==> src/rtl/load_store_unit.sv <==
// RV32I data-side load/store unit: one word-aligned bus transaction per access, with byte strobes and load extension.
// Optional bus wait timeout is enabled with `define LSU_TIMEOUT_EN (limit set by TIMEOUT_CYCLES).
module load_store_unit #(
    parameter int TIMEOUT_CYCLES = 256
) (
    input  logic        clk_i,
    input  logic        rst_i,
    input  logic        mem_read_i,
    input  logic        mem_write_i,
    input  logic [2:0]  funct3_i,
    input  logic [31:0] addr_i,
    input  logic [31:0] wdata_i,
    output logic        stall_o,
    output logic        done_o,
    output logic        lsu_err_o,
    output logic [31:0] rdata_o,
    output logic        bus_req_o,
    output logic        bus_we_o,
    output logic [31:0] bus_addr_o,
    output logic [31:0] bus_wdata_o,
    output logic [3:0]  bus_wstrb_o,
    input  logic        bus_gnt_i,
    input  logic        bus_rvalid_i,
    input  logic [31:0] bus_rdata_i
);

    typedef enum logic [1:0] {IDLE, REQ, RESP, DONE} state_t;

    if (TIMEOUT_CYCLES < 2) begin : g_bad_timeout
        $error("TIMEOUT_CYCLES must be at least 2");
    end

    state_t      state_q;
    logic [2:0]  funct3_q;
    logic [1:0]  addr_lo_q;
    logic        done_q;
    logic        err_q;
    logic [31:0] rdata_q;
    logic        bus_req_q;
    logic        bus_we_q;
    logic [31:0] bus_addr_q;
    logic [31:0] bus_wdata_q;
    logic [3:0]  bus_wstrb_q;

    logic        legal_d;
    logic        misalign_d;
    logic        access_ok_d;
    logic [3:0]  st_wstrb_d;
    logic [31:0] st_wdata_d;
    logic [31:0] lane_d;
    logic [31:0] load_d;
    logic        timeout_hit;

    // mem_read wins when both requests are high, so legality follows the read table then.
    always_comb begin
        legal_d = 1'b0;
        if (mem_read_i) begin
            case (funct3_i)
                3'b000, 3'b001, 3'b010, 3'b100, 3'b101: legal_d = 1'b1;
                default:                                legal_d = 1'b0;
            endcase
        end else begin
            case (funct3_i)
                3'b000, 3'b001, 3'b010: legal_d = 1'b1;
                default:                legal_d = 1'b0;
            endcase
        end
        misalign_d  = ((funct3_i[1:0] == 2'b01) && addr_i[0]) ||
                      ((funct3_i[1:0] == 2'b10) && (addr_i[1:0] != 2'b00));
        access_ok_d = legal_d && !misalign_d;
    end

    always_comb begin
        st_wstrb_d = 4'b1111;
        st_wdata_d = wdata_i;
        case (funct3_i[1:0])
            2'b00: begin
                st_wstrb_d = 4'b0001 << addr_i[1:0];
                st_wdata_d = {4{wdata_i[7:0]}};
            end
            2'b01: begin
                st_wstrb_d = 4'b0011 << addr_i[1:0];
                st_wdata_d = {2{wdata_i[15:0]}};
            end
            default: begin
                st_wstrb_d = 4'b1111;
                st_wdata_d = wdata_i;
            end
        endcase
    end

    always_comb begin
        lane_d = bus_rdata_i >> {addr_lo_q, 3'b000};
        case (funct3_q)
            3'b000:  load_d = {{24{lane_d[7]}}, lane_d[7:0]};
            3'b001:  load_d = {{16{lane_d[15]}}, lane_d[15:0]};
            3'b100:  load_d = {24'b0, lane_d[7:0]};
            3'b101:  load_d = {16'b0, lane_d[15:0]};
            default: load_d = lane_d;
        endcase
    end

`ifdef LSU_TIMEOUT_EN
    localparam int CW = $clog2(TIMEOUT_CYCLES + 1);
    logic [CW-1:0] cnt_q;

    assign timeout_hit = ((state_q == REQ) || (state_q == RESP)) &&
                         (cnt_q == CW'(TIMEOUT_CYCLES - 1));

    always_ff @(posedge clk_i) begin
        if (rst_i) begin
            cnt_q <= '0;
        end else if (state_q == IDLE) begin
            cnt_q <= '0;
        end else if ((state_q == REQ) || (state_q == RESP)) begin
            cnt_q <= cnt_q + 1'b1;
        end
    end
`else
    assign timeout_hit = 1'b0;
`endif

    always_ff @(posedge clk_i) begin
        if (rst_i) begin
            state_q     <= IDLE;
            funct3_q    <= 3'b000;
            addr_lo_q   <= 2'b00;
            done_q      <= 1'b0;
            err_q       <= 1'b0;
            rdata_q     <= 32'h0;
            bus_req_q   <= 1'b0;
            bus_we_q    <= 1'b0;
            bus_addr_q  <= 32'h0;
            bus_wdata_q <= 32'h0;
            bus_wstrb_q <= 4'b0000;
        end else begin
            done_q <= 1'b0;
            err_q  <= 1'b0;
            case (state_q)
                IDLE: begin
                    if (mem_read_i || mem_write_i) begin
                        funct3_q  <= funct3_i;
                        addr_lo_q <= addr_i[1:0];
                        if (access_ok_d) begin
                            state_q     <= REQ;
                            bus_req_q   <= 1'b1;
                            bus_we_q    <= !mem_read_i;
                            bus_addr_q  <= {addr_i[31:2], 2'b00};
                            bus_wdata_q <= st_wdata_d;
                            bus_wstrb_q <= mem_read_i ? 4'b0000 : st_wstrb_d;
                        end else begin
                            // Rejected accesses never touch the bus registers.
                            state_q <= DONE;
                            done_q  <= 1'b1;
                            err_q   <= 1'b1;
                            rdata_q <= 32'h0;
                        end
                    end
                end
                REQ: begin
                    if (bus_gnt_i) begin
                        bus_req_q <= 1'b0;
                        if (bus_we_q) begin
                            state_q <= DONE;
                            done_q  <= 1'b1;
                        end else begin
                            state_q <= RESP;
                        end
                    end else if (timeout_hit) begin
                        bus_req_q <= 1'b0;
                        state_q   <= DONE;
                        done_q    <= 1'b1;
                        err_q     <= 1'b1;
                        rdata_q   <= 32'h0;
                    end
                end
                RESP: begin
                    if (bus_rvalid_i) begin
                        rdata_q <= load_d;
                        state_q <= DONE;
                        done_q  <= 1'b1;
                    end else if (timeout_hit) begin
                        state_q <= DONE;
                        done_q  <= 1'b1;
                        err_q   <= 1'b1;
                        rdata_q <= 32'h0;
                    end
                end
                DONE: begin
                    state_q <= IDLE;
                end
                default: begin
                    state_q <= IDLE;
                end
            endcase
        end
    end

    assign stall_o     = ((state_q == IDLE) && (mem_read_i || mem_write_i)) ||
                         (state_q == REQ) || (state_q == RESP);
    assign done_o      = done_q;
    assign lsu_err_o   = err_q;
    assign rdata_o     = rdata_q;
    assign bus_req_o   = bus_req_q;
    assign bus_we_o    = bus_we_q;
    assign bus_addr_o  = bus_addr_q;
    assign bus_wdata_o = bus_wdata_q;
    assign bus_wstrb_o = bus_wstrb_q;

endmodule
==> config.mk <==
export PLATFORM = asap7
export DESIGN_NAME = load_store_unit
export DESIGN_NICKNAME = d
export VERILOG_FILES = /design/src/rtl/load_store_unit.sv
export SDC_FILE = /design/constraint.sdc
export NUM_CORES = 1
export LEC_CHECK = 0
export BUFFER_PORTS_ARGS = -buffer_cell BUFx3_ASAP7_75t_R
export CAP_MARGIN = 20
export CORE_MARGIN = 1
export CORE_UTILIZATION = 56
export CORNER = TC
export CTS_BUF_LIST = BUFx4_ASAP7_75t_R BUFx8_ASAP7_75t_R BUFx16f_ASAP7_75t_R
export DETAILED_ROUTE_END_ITERATION = 8
export PLACE_DENSITY = 0.86
export REMOVE_ABC_BUFFERS = 1
export SETUP_SLACK_MARGIN = 5.0
export SKIP_LAST_GASP = 1
export SLEW_MARGIN = 20
export SYNTH_ARGS = -nofsm -noshare
export SYNTH_HDL_FRONTEND = slang
export SYNTH_SLANG_ARGS = --single-unit
==> constraint.sdc <==
# times in ps, capacitances in fF
create_clock -name clk_i -period 625 [get_ports clk_i]
set_input_delay 93.75 -clock clk_i [delete_from_list [all_inputs] [get_ports clk_i]]
set_output_delay 93.75 -clock clk_i [all_outputs]
set_load 5 [all_outputs]
* Word level (Yosys, flattened, before mapping)
Cells that the tools add are included.
** Storage, ports and cells
- Flip-flop bits (word level) :: 109
- Bits of input ports :: 105
- Output and inout bits :: 105
** Operators by class
- Equal/unequal tests :: 17
- Shift-type cells :: 3
- Muxes and demuxes :: 27
- Bitwise logic cells :: 1
- Reduce and logical (&&, ||, !) cells :: 25
** Operators by type and width (number)
- $pmux W32 S2 :: 2
- $pmux W32 S4 :: 1
- $mux W32 :: 3
- $shr A32 B5 Y32 :: 1
- $eq A3 B3 Y1 const B :: 4
- $mux W1 :: 12
- $ne A2 B2 Y1 const B :: 5
- $mux W2 :: 4
- $pmux W2 S4 :: 1
- $pmux W4 S2 :: 1
- $reduce_and A4 Y1 :: 2
- $eq A2 B2 Y1 const B :: 3
- $eq A3 B1 Y1 const B :: 2
- $logic_not A3 Y1 :: 2
- $reduce_and A3 Y1 :: 2
- $reduce_bool A2 Y1 :: 3
- $reduce_or A5 Y1 :: 1
- $eq A2 B1 Y1 const B :: 2
- $logic_and A1 B1 Y1 :: 4
- $logic_not A2 Y1 :: 2
- $logic_or A1 B1 Y1 :: 4
- $mux W4 :: 1
- $shl A1 B2 Y4 const A :: 1
- $shl A2 B2 Y4 const A :: 1
- 8 further kinds :: 9

* Depth between registers and ports, before layout
Gate-level depths: netlist of the first run.
- Depth in word-level cells :: 8
- Mapped depth :: 7

* Least setup slack after synthesis of the first run
Ideal clock, no wire load.
- Path kind :: input port to flip-flop
- From :: input funct3_i[1]
- To :: register bus_wdata_q[20], in the netlist bus_wdata_o[20]
- Data arrival time :: 278.0 ps
- Path slack :: 326.9 ps
- Cell stages on the path :: 7
- Path through :: BUFx6f > AO221x1 > AO21x2 > BUFx6f > BUFx3 > NAND2x1 > OA211x2
** On the way
- Cells in the longest elaborated chain, start to end :: 6
** RTL lines
- from (decl) :: line 10 : input logic [2:0] funct3_i,
- $eq A3 B1 Y1, or another cell as far along :: line 58, 63
- $reduce_or A5 Y1, or another cell as far along :: line 58 : case (funct3_i)
- $mux W1, or another cell as far along :: line 58
- $mux W1 / $logic_not A1 Y1 (equally long branches) :: line 57, 70
- $logic_and A1 B1 Y1 :: line 70 : access_ok_d = legal_d && !misalign_d;
- $reduce_and A3 Y1 (no source line)
- to (signal assigned) :: line 149 : bus_wdata_q <= st_wdata_d;
- to (decl) :: line 42 : logic [31:0] bus_wdata_q;
Several ways; a longest one is shown, not always the timed one.
A chain may end at the register's enable or synchronous reset.

* Final worst setup path of the first run
- From :: register addr_lo_q[0]
- To :: register rdata_q[26], in the netlist rdata_o[26]
** On the way
- Cells in the longest elaborated chain, start to end :: 4
** RTL lines
- from (decl) :: line 35 : logic [1:0] addr_lo_q;
- from (signal assigned) :: line 143 : addr_lo_q <= addr_i[1:0];
- $shr A32 B5 Y32 :: line 93 : lane_d = bus_rdata_i >> {addr_lo_q, 3'b000};
- $pmux W32 S4 :: line 94 : case (funct3_q)
- $mux W32 :: line 178 : if (bus_rvalid_i) begin
- $pmux W32 S2 :: line 139 : case (state_q)
- to (signal assigned) :: line 179 : rdata_q <= load_d;
- to (decl) :: line 38 : logic [31:0] rdata_q;
No other way between the ends. The select of a mux whose other input is x is not followed.

==> results of run 1 <==
==> cells in the mapped netlist, drive strengths merged <==
master / n / area [µm²]
OR4: 1 / 0.102
AOI211: 3 / 0.525
AND2: 43 / 3.76
AO221: 25 / 3.65
OA211: 75 / 8.75
OR2: 40 / 3.50
AO222: 8 / 1.40
DFFHQN: 109 / 31.8
AO33: 1 / 0.146
NAND2: 30 / 2.62
INV: 129 / 5.66
AND4: 5 / 0.510
TIELO: 1 / 0.0437
AO32: 9 / 1.05
BUF: 47 / 3.97
OAI21: 1 / 0.117
AOI21: 1 / 0.117
OA21: 20 / 2.04
NOR2: 12 / 1.11
OR3: 2 / 0.175
AND3: 17 / 1.49
AO21: 57 / 5.02
==> cell families (layout without fill, tap and decap cells) <==
| family | after synthesis | after routing | share of synthesized area |
|---|---|---|---|
| AO/OA/AOI/OAI | 200 | 200 | 0.294 |
| buffers and inverters | 176 | 355 | 0.124 |
| flip-flops | 109 | 109 | 0.410 |
| other | 1 | 2 | 0.000564 |
| AND/OR/NAND/NOR | 150 | 150 | 0.171 |
==> cell type report <==
type / instances / area share
Multi-Input combinational cell: 350 / 0.374
Tap cell: 86 / 0.0260
Inverter: 129 / 0.0588
Tie cell: 2 / 0.000907
Timing Repair Buffer: 210 / 0.191
Clock inverter: 5 / 0.00499
Clock buffer: 11 / 0.0147
Sequential cell: 109 / 0.330
==> worst paths after layout <==
path         slack [ps]             end
max                 219     rdata_o[26]
min                  46     rdata_o[30]
max reg2reg         219     rdata_o[26]
min reg2reg          58  bus_wstrb_o[0]
==> power groups by stage <==
| stage | sequential [mW] | clock (mW) | combinational [mW] |
|---|---|---|---|
| 2_1_floorplan | 0.251 | 0 | 0.107 |
| 3_3_place_gp | 0.253 | 0 | 0.157 |
| 3_5_place_dp | 0.253 | 0 | 0.159 |
| 4_1_cts | 0.244 | 0.120 | 0.159 |
| 5_1_grt | 0.245 | 0.126 | 0.165 |
| 6_report | 0.244 | 0.119 | 0.159 |
==> registers in the layout, summed over array words and instances (netlist names) <==
signal / count
addr_lo_q: 2
bus_addr_o: 30
bus_req_o: 1
bus_wdata_o: 32
bus_we_o: 1
bus_wstrb_o: 4
done_o: 1
funct3_q: 3
lsu_err_o: 1
rdata_o: 32
state_q: 2
==> per-layer routing <==
layer	track usage	vias to the layer above	wire length (µm)
M1	-	2486	-
M2	0.257	3294	647
M3	0.219	572	822
M4	0.0464	124	250
M5	0.0499	2	105
M6	0	0	0
M7	0	-	0
==> per-stage QoR <==
| stage | utilization | cell area [µm²] |
|---|---|---|
| floorplan | - | 73.6 |
| global placement | 0.695 | 94.6 |
| detailed placement | 0.695 | 94.6 |
| CTS | 0.709 | 96.4 |
| global route | 0.709 | 96.4 |
| finish | 0.709 | 96.4 |
==> worst max-delay path: stages, from the launching register on <==
cell and delay [ps]:
DFFHQNx1 131, INVx1 103, AND3x1 43, AO32x1 30, OA21x2 44, AO221x1 33
==> summary.md, run 1 <==
| Metric | Value |
|---|---|
| I/O Buffers | `207` |
| Status | `complete, no violations` |
| Setup bufs post-CTS | `0` |
| Worst slack, placed | `212 ps` |
| Max Freq | `2.46 GHz` |
| Clock Path Buffers | `2` |
| Max-Cap Viols | `0` |
| Setup_tns | `0 ps` |
| Routed Antenna Nets | `0` |
| Worst-Margin Slew | `216 ps` |
| Setup violators final | `0` |
| Num Clock Sinks | `109` |
| Cell Count Post-Placement | `886` |
| TritonCTS buffer count | `9` |
| Cell Pwr Density | `5420 nW/µm²` |
| Clock Power Share | `0.228` |
| Mapped Cells | `636` |
| Mapped cell area | `77.5 µm²` |
| Critical Path Start Type | `register` |
| Drt first pass iters | `4` |
| Slew Limit Headroom | `0.327` |
| Slew Limit Fails | `0` |
| Wirelength per Cell | `2.02 µm` |
| Largest net degree at the start of global routing | `76` |
| Most common cell after layout, fill and taps aside | `BUFx3` |
| Die ar. | `189 µm²` |
| Sequential share of power | `0.467` |
| YS warnings | `1` |
| Final hold vios | `0` |
| Share of post-route cells with drive strength above 1 | `0.512` |
| CTS clk-pin slew, worst paths | `32 ps` |
| Data arrival time of the worst path | `461 ps` |
| CORE AREA | `136 µm²` |
| Post-layout min period | `406 ps` |
| Total Power | `522 µW` |
| Final nets | `916` |
| Worst Clk Skew | `4.85 ps` |
| Register area | `31.8 µm²` |
| Synthesis-stage register bit count | `109` |
| Worst hold path type | `input port to register` |
| Post-CTS Resized | `0` |
| Hold_sp | `bus_rdata_i[30]` |
| GPL Wtd Cong | `0.577` |
| Detailed placement HPWL | `1360 µm` |
| DRT iter0 DRCs | `140` |
| Switch Pwr | `167 µW` |
| Final WS setup | `219 ps` |
| Worst hold margin | `45.9 ps` |
| Area of the multi-input gates | `36.1 µm²` |
| Routed vias/inst | `7.18` |
| Vias in the first global route | `6059` |
| Grt ovf | `0` |
| Gate power share | `0.305` |
| Cts hold-fix bufs | `0` |
| # H-tree levels | `3` |
| Row count | `43` |
| Crit path kind | `register to register` |
| LEAKAGE | `96.4 nW` |
| Mapped Avg Cell Area | `0.122 µm²` |
| Initial Utilization | `0.570` |
| Final period util | `0.650` |
| Worst Setup SP | `addr_lo_q[0]` |
| DRC violations left | `0` |
| Io pins | `210` |
| Vias | `6478` |
| RSZ-0062 raised after global routing | `false` |
| Clock insertion delay at the later pin of the skew report | `68 ps` |
| Internal power | `356 µW` |
| Worst reg2reg path depth | `5` |
| Switching share of power | `0.319` |
| Routed WL | `1830 µm` |
| All-Layer GR Usage | `0.116` |
| R2R Path Start | `addr_lo_q[0]` |
| Fill cells | `703` |
| Worst VDD drop | `0.00250 V` |
| Hold Path Stages | `2` |
| Critical Path RT | `679 ps` |
| Register area share after synthesis | `0.410` |
| First-pass GRT wire length | `2900 µm` |
| Die height | `13.8 µm` |
| Die span in x | `13.8 µm` |
| Synth cell types | `27` |
| Root buf cell | `BUFx4` |
| Critical Path Sink Type | `register` |
| Final Non-Filler Cells | `902` |
| CTS tree | `built` |
| N_diodes | `0` |
| Syn-to-layout area delta | `24.4%` |
| Most frequent cells in the layout | `209 x BUFx3, 127 x INVx1, 109 x DFFHQNx1, 75 x OA211x2, 55 x AO21x1` |
| Crit path max fanout | `35` |
Power figures use the tool's default switching activity.
==> run 2: changes to the inputs <==
--- a/config.mk
+++ b/config.mk
@@ -8,11 +8,11 @@
 export BUFFER_PORTS_ARGS = -buffer_cell BUFx3_ASAP7_75t_R
 export CAP_MARGIN = 20
 export CORE_MARGIN = 1
-export CORE_UTILIZATION = 56
+export CORE_UTILIZATION = 47
 export CORNER = TC
 export CTS_BUF_LIST = BUFx4_ASAP7_75t_R BUFx8_ASAP7_75t_R BUFx16f_ASAP7_75t_R
 export DETAILED_ROUTE_END_ITERATION = 8
-export PLACE_DENSITY = 0.86
+export PLACE_DENSITY = 0.77
 export REMOVE_ABC_BUFFERS = 1
 export SETUP_SLACK_MARGIN = 5.0
 export SKIP_LAST_GASP = 1
==> constraint.sdc (replaced) <==
# times in ps, capacitances in fF
create_clock -name clk_i -period 360 [get_ports clk_i]
set_input_delay 54 -clock clk_i [delete_from_list [all_inputs] [get_ports clk_i]]
set_output_delay 54 -clock clk_i [all_outputs]
set_load 5 [all_outputs]
==> run 2 against run 1 <==
  * Sequential share of layout area is 0.55 points lower
  * Via count is 0.91% lower
  * Worst hold slack worse by 39 ps
  * Utilization down 11 points
  * Clock skew fell by 0.34 ps
  * Routed wire length rose by 3.5%
  * Largest cell class unchanged
==> summary.md, run 2 (same netlist as run 1, synthesis figures left out) <==
| Metric | Value |
|---|---|
| Status | `complete, no violations` |
| Clock insertion delay at the later pin of the skew report | `68 ps (about the same)` |
| Total Power | `911 µW (+74%)` |
| Final nets | `926 (+1.1%)` |
| Cell Count Post-Placement | `902 (+1.8%)` |
| GPL Wtd Cong | `0.573 (-0.69%)` |
| Worst Clk Skew | `4.51 ps (-0.344 ps)` |
| Worst VDD drop | `0.00290 V (+16%)` |
| RSZ-0062 raised after global routing | `false` |
| Wirelength per Cell | `2.05 µm (+1.5%)` |
| All-Layer GR Usage | `0.103 (-0.0132)` |
| CTS tree | `built` |
| M2 Resource Use GR | `0.220 (-0.0373)` |
| Max Freq | `2.98 GHz (+21%)` |
| M3 Usage GRT | `0.186 (-0.0323)` |
| Most common cell after layout, fill and taps aside | `BUFx3` |
| Final period util | `0.931 (+0.281)` |
| Post-layout min period | `335 ps (-71.1 ps)` |
| Num Clock Sinks | `109 (unchanged)` |
| Vias in the first global route | `6121 (+1.0%)` |
| # H-tree levels | `3 (unchanged)` |
| CTS clk-pin slew, worst paths | `32 ps (about the same)` |
| I/O Buffers | `207 (unchanged)` |
| Max-Cap Viols | `0 (unchanged)` |
| Routed WL | `1890 µm (+3.5%)` |
| Final core occ | `0.604 (-0.105)` |
| Placed cell areas | `95.7 µm² (+1.2%)` |
| TritonCTS buffer count | `9 (unchanged)` |
| Setup violators final | `0 (unchanged)` |
| DRC violations left | `0 (unchanged)` |
| Routed Antenna Nets | `0 (unchanged)` |
| Final hold vios | `0 (unchanged)` |
| Slew Limit Fails | `0 (unchanged)` |
| Die ar. | `220 µm² (+16%)` |
| GRT Max-Usage Layer | `M2` |
| Worst hold margin | `6.56 ps (-39.3 ps)` |
| CORE AREA | `162 µm² (+19%)` |
| Vias | `6419 (-0.91%)` |
| Critical Path Start Type | `register` |
| Post-CTS Resized | `0 (unchanged)` |
| Die height | `14.8 µm (+7.8%)` |
| Share of post-route cells with drive strength above 1 | `0.518 (+0.00590)` |
| Data arrival time of the worst path | `399 ps (-61 ps)` |
| Worst-Margin Slew | `200 ps (-15.1 ps)` |
| Crit path kind | `register to register` |
| Critical Path RT | `424 ps (-255 ps)` |
| DRT iter0 DRCs | `203 (+45%)` |
| Most frequent cells in the layout | `215 x BUFx3, 127 x INVx1, 109 x DFFHQNx1, 75 x OA211x2, 55 x AO21x1` |
| M4 GRT Util | `0.0568 (+0.0104)` |
| Setup bufs post-CTS | `0 (unchanged)` |
| Largest net degree at the start of global routing | `84 (+11%)` |
| Root buf cell | `BUFx4` |
| Grt ovf | `0 (unchanged)` |
| Die span in x | `14.8 µm (+7.8%)` |
| Final Non-Filler Cells | `920 (+2.0%)` |
| Cell Pwr Density | `9290 nW/µm² (+71%)` |
| Initial Utilization | `0.477 (-0.0925)` |
| Drt first pass iters | `5 (+1)` |
| Design Area, Final | `98.1 µm² (+1.7%)` |
| Syn-to-layout area delta | `26.5%` |
| Row count | `47 (+9.3%)` |
| Routed vias/inst | `6.98 (-2.8%)` |
| Clock Path Buffers | `2 (unchanged)` |
| Slew Limit Headroom | `0.374 (+0.0470)` |
| Detailed placement HPWL | `1430 µm (+4.9%)` |
| N_diodes | `0 (unchanged)` |
| Worst hold path type | `input port to register` |
| Io pins | `210 (unchanged)` |
| Critical Path Sink Type | `register` |
| Crit path max fanout | `83 (+140%)` |
| Cts hold-fix bufs | `0 (unchanged)` |
| First-pass GRT wire length | `2980 µm (+2.7%)` |
| LEAKAGE | `98.0 nW (+1.7%)` |
-- run 2: changes by cell type in the layout (fill, tap and decap cells not counted), moves of 2 or more --
cell,delta
INVx5,-2
INVx3,+2
BUFx3,+6
BUFx2,+2
-- run 2: worst max-delay path, stage by stage, from the launching register on --
cell,delay (ps)
DFFHQNx1,89
NAND2x1,19
AO21x1,41
AO21x2,36
BUFx10,32
OR2x2,44
OA211x2,36
-- run 2: final timing paths --
kind                        start             end  slack [ps]  depth (start not counted)
setup reg to reg       state_q[0]  bus_addr_o[27]          25                          6
hold / removal    bus_rdata_i[25]     rdata_o[25]           7                          2
setup / recovery       state_q[0]  bus_addr_o[27]          25                          6
hold reg to reg    bus_wstrb_o[1]  bus_wstrb_o[1]          58                          1
-- run 2: layer usage --
| layer | vias to the layer above | routed length (µm) | part of all wire |
|---|---|---|---|
| M1 | 2506 | - | - |
| M7 | - | 0 | 0 |
| M6 | 0 | 0 | 0 |
| M3 | 518 | 818 | 0.43 |
| M2 | 3290 | 681 | 0.36 |
| M5 | 0 | 106 | 0.056 |
| M4 | 105 | 283 | 0.15 |
-- run 2: cell type report --
cell class / count / area, µm²
tie cells: 2 / 0.0875
flip-flops and latches: 109 / 31.8
well taps: 94 / 2.74
clock inverters: 6 / 1.04
inverters: 129 / 5.67
clock buffers: 10 / 1.24
multi-input cells: 350 / 36.1
fillers: 854 / 64.3
repair buffers: 220 / 19.4
-- run 2: where the power goes --
part           internal [mW]  total (mW)  switching (mW)
clock network         0.0752       0.207           0.132
registers              0.401       0.417          0.0154
logic                  0.138       0.287           0.149
total                  0.614       0.911           0.297
-- run 2: metrics by stage --
step	TNS, ps	setup WS, ps
after floorplan	-130	-5.75
after global placement	0	51.3
after detailed placement	0	48.5
after CTS	0	46.3
after global routing	0	13.4
final	0	25.0
==> run 3: changes to the inputs <==
--- a/config.mk
+++ b/config.mk
@@ -8,11 +8,11 @@
 export BUFFER_PORTS_ARGS = -buffer_cell BUFx3_ASAP7_75t_R
 export CAP_MARGIN = 20
 export CORE_MARGIN = 1
-export CORE_UTILIZATION = 47
+export CORE_UTILIZATION = 23
 export CORNER = TC
 export CTS_BUF_LIST = BUFx4_ASAP7_75t_R BUFx8_ASAP7_75t_R BUFx16f_ASAP7_75t_R
 export DETAILED_ROUTE_END_ITERATION = 8
-export PLACE_DENSITY = 0.77
+export PLACE_DENSITY = 0.44
 export REMOVE_ABC_BUFFERS = 1
 export SETUP_SLACK_MARGIN = 5.0
 export SKIP_LAST_GASP = 1
==> run 3 against run 2 <==
  * Sequential share of layout area fell by 0.10 points
  * Routed wire length rose by 19%
  * First-iteration DRC count fell by 29%
  * Clock power fell by 12%
  * Clock-buffer cell count rose by 1
  * Via count fell by 2.5%
  * Register-to-register slack improved by 4 ps
  * Largest cell class unchanged
  * Worst setup slack improved by 4.5 ps
  * Highest routed layer unchanged
  * Combinational power barely moved
  * Non-clock buffer count rose by 1
  * Worst hold slack got worse by 0.17 ps
  * Critical path type unchanged
==> summary.md, run 3 (same netlist as run 1, synthesis figures left out) <==
| Metric | Value |
|---|---|
| Post-layout min period | `331 ps (-4.47 ps)` |
| Die height | `20.4 µm (+37%)` |
| I/O Buffers | `207 (unchanged)` |
| RSZ-0062 raised after global routing | `false` |
| Worst VDD drop | `0.00166 V (-43%)` |
| Crit path kind | `register to register` |
| Drt first pass iters | `4 (-1)` |
| Max-Cap Viols | `0 (unchanged)` |
| Initial Utilization | `0.234 (-0.243)` |
| Clock Path Buffers | `2 (unchanged)` |
| Status | `complete, no violations` |
| Setup violators final | `0 (unchanged)` |
| DRT iter0 DRCs | `144 (-29%)` |
| Worst Setup SP | `state_q[0]` |
| Critical Path RT | `424 ps (about the same)` |
| First-pass GRT wire length | `3320 µm (+11%)` |
| Detailed placement HPWL | `1640 µm (+15%)` |
| Final hold vios | `0 (unchanged)` |
| Largest net degree at the start of global routing | `85 (+1.2%)` |
| Final Non-Filler Cells | `960 (+4.3%)` |
| Wirelength per Cell | `2.33 µm (+14%)` |
| Clock insertion delay at the later pin of the skew report | `68 ps (about the same)` |
| M2 Wirelength | `1000 µm (+47%)` |
| All-Layer GR Usage | `0.0651 (-0.0378)` |
| Critical-path top delay cell | `DFFHQNx2` |
| TritonCTS buffer count | `9 (unchanged)` |
| Register-to-register setup slack | `29 ps (+4 ps)` |
| GPL Wtd Cong | `0.544 (-5.1%)` |
| CTS clk-pin slew, worst paths | `33 ps (about the same)` |
| Slew Limit Headroom | `0.567 (+0.193)` |
| Crit-path cells | `NAND2x1 > AO21x1 > AO21x2 > BUFx10 > OR2x2 > OA211x2` |
| Routed Antenna Nets | `0 (unchanged)` |
| Max layer used | `M5` |
| Worst Setup EP | `bus_addr_o[5]` |
| Num Clock Sinks | `109 (unchanged)` |
| FF-to-FF End | `bus_addr_o[5]` |
| Most common cell after layout, fill and taps aside | `BUFx3` |
| Routed vias/inst | `6.52 (-6.6%)` |
| Data arrival time of the worst path | `395 ps (-4 ps)` |
| Final nets | `927 (+0.11%)` |
| Cell Pwr Density | `9020 nW/µm² (-2.9%)` |
| Routed WL | `2240 µm (+19%)` |
| M4 wire length | `318 µm (+12%)` |
| Share of post-route cells with drive strength above 1 | `0.519 (+0.00121)` |
| Root buf cell | `BUFx4` |
| Critical Path Start Type | `register` |
| R2R Path Start | `state_q[0]` |
| LEAKAGE | `97.2 nW (-0.83%)` |
| Max Freq | `3.03 GHz (+1.4%)` |
| DRC violations left | `0 (unchanged)` |
| Critical Path Sink Type | `register` |
| Grt ovf | `0 (unchanged)` |
| Vias | `6259 (-2.5%)` |
| Critical Path Max Stage Delay | `81 ps (-8 ps)` |
| M3 WL | `834 µm (+2.0%)` |
| Most frequent cells in the layout | `216 x BUFx3, 127 x INVx1, 108 x DFFHQNx1, 75 x OA211x2, 55 x AO21x1` |
| Crit path max fanout | `84 (+1.2%)` |
| N_diodes | `0 (unchanged)` |
| # H-tree levels | `3 (unchanged)` |
| Row count | `67 (+43%)` |
| Die span in x | `20.4 µm (+37%)` |
| CORE AREA | `331 µm² (+100%)` |
| CTS tree | `built` |
| Final period util | `0.918 (-0.0124)` |
| Vias in the first global route | `5796 (-5.3%)` |
| Die ar. | `414 µm² (+88%)` |
| Io pins | `210 (unchanged)` |
| Worst Clk Skew | `5.24 ps (+0.730 ps)` |
| Final core occ | `0.297 (-0.307)` |
| Worst hold path type | `input port to register` |
| Syn-to-layout area delta | `27.0%` |
| Worst hold margin | `6.38 ps (-0.175 ps)` |
| Total Power | `888 µW (-2.5%)` |
| Fill cells | `1661 (+94%)` |
| Worst reg2reg path depth | `6 (unchanged)` |
| Cell Count Post-Placement | `942 (+4.4%)` |
| Worst-Margin Slew | `139 ps (-61.8 ps)` |
| Slew Limit Fails | `0 (unchanged)` |
| Setup_tns | `0 ps (unchanged)` |
-- run 3: cell types whose count changed in the layout (fill, tap and decap cells not counted), sizes merged --
cell     previous run  this run
BUF               230       232
CKINVDC             2         0
-- run 3: final cells by class --
type,instances,area [µm²],area share
multi-input combinational,350,36.1,0.366
inverter,129,5.67,0.0576
tap,134,3.91,0.0397
clock inverter,4,0.306,0.00311
timing repair buffer,221,19.5,0.198
clock buffer,11,1.12,0.0114
tie,2,0.0875,0.000889
sequential,109,31.8,0.323
-- run 3: worst min path at each step --
| stage | depth (start not counted) | from | slack [ps] | to |
|---|---|---|---|---|
| 2_1_floorplan | 1 | rst_i | 50 | bus_req_o |
| 3_3_place_gp | 1 | bus_wstrb_o[0] | 59 | bus_wstrb_o[0] |
| 3_5_place_dp | 1 | bus_wstrb_o[0] | 59 | bus_wstrb_o[0] |
| 4_1_cts | 2 | bus_rdata_i[30] | 2 | rdata_o[30] |
| 5_1_grt | 2 | bus_rdata_i[27] | 0.7 | rdata_o[27] |
| 6_report | 2 | bus_rdata_i[27] | 6 | rdata_o[27] |
-- run 3: what timing repair did --
item	in CTS	in global routing
setup buffers	0	0
setup endpoints to repair	0	3
hold buffers	0	3
endpoints found under the hold margin	0	3
resized for setup	0	1
-- run 3: worst max-delay path: cells and delay by family, from the launching register on --
family	cells	cell delay, ps
simple gates	2	63
compound gates	3	110
buf+inv	1	33
flops	1	81
-- run 3: power by group --
group          total (mW)  switching, mW  internal [mW]
logic               0.289          0.151          0.138
clock network       0.182          0.122         0.0602
registers           0.417         0.0155          0.401
-- run 3: per-stage QoR --
step,worst slack (ps),area [µm²]
5_1_grt,13.6,98.4
3_5_place_dp,46.9,96.8
6_report,29.5,98.4
3_3_place_gp,46.7,96.8
2_1_floorplan,-5.75,73.6
4_1_cts,47.1,98.2
-- run 3: layer usage --
metal  vias up  GRT usage
M6           0          0
M2        3257      0.161
M3         407      0.103
M4          88     0.0419
M5           0     0.0180
M7           -          0
M1        2507          -
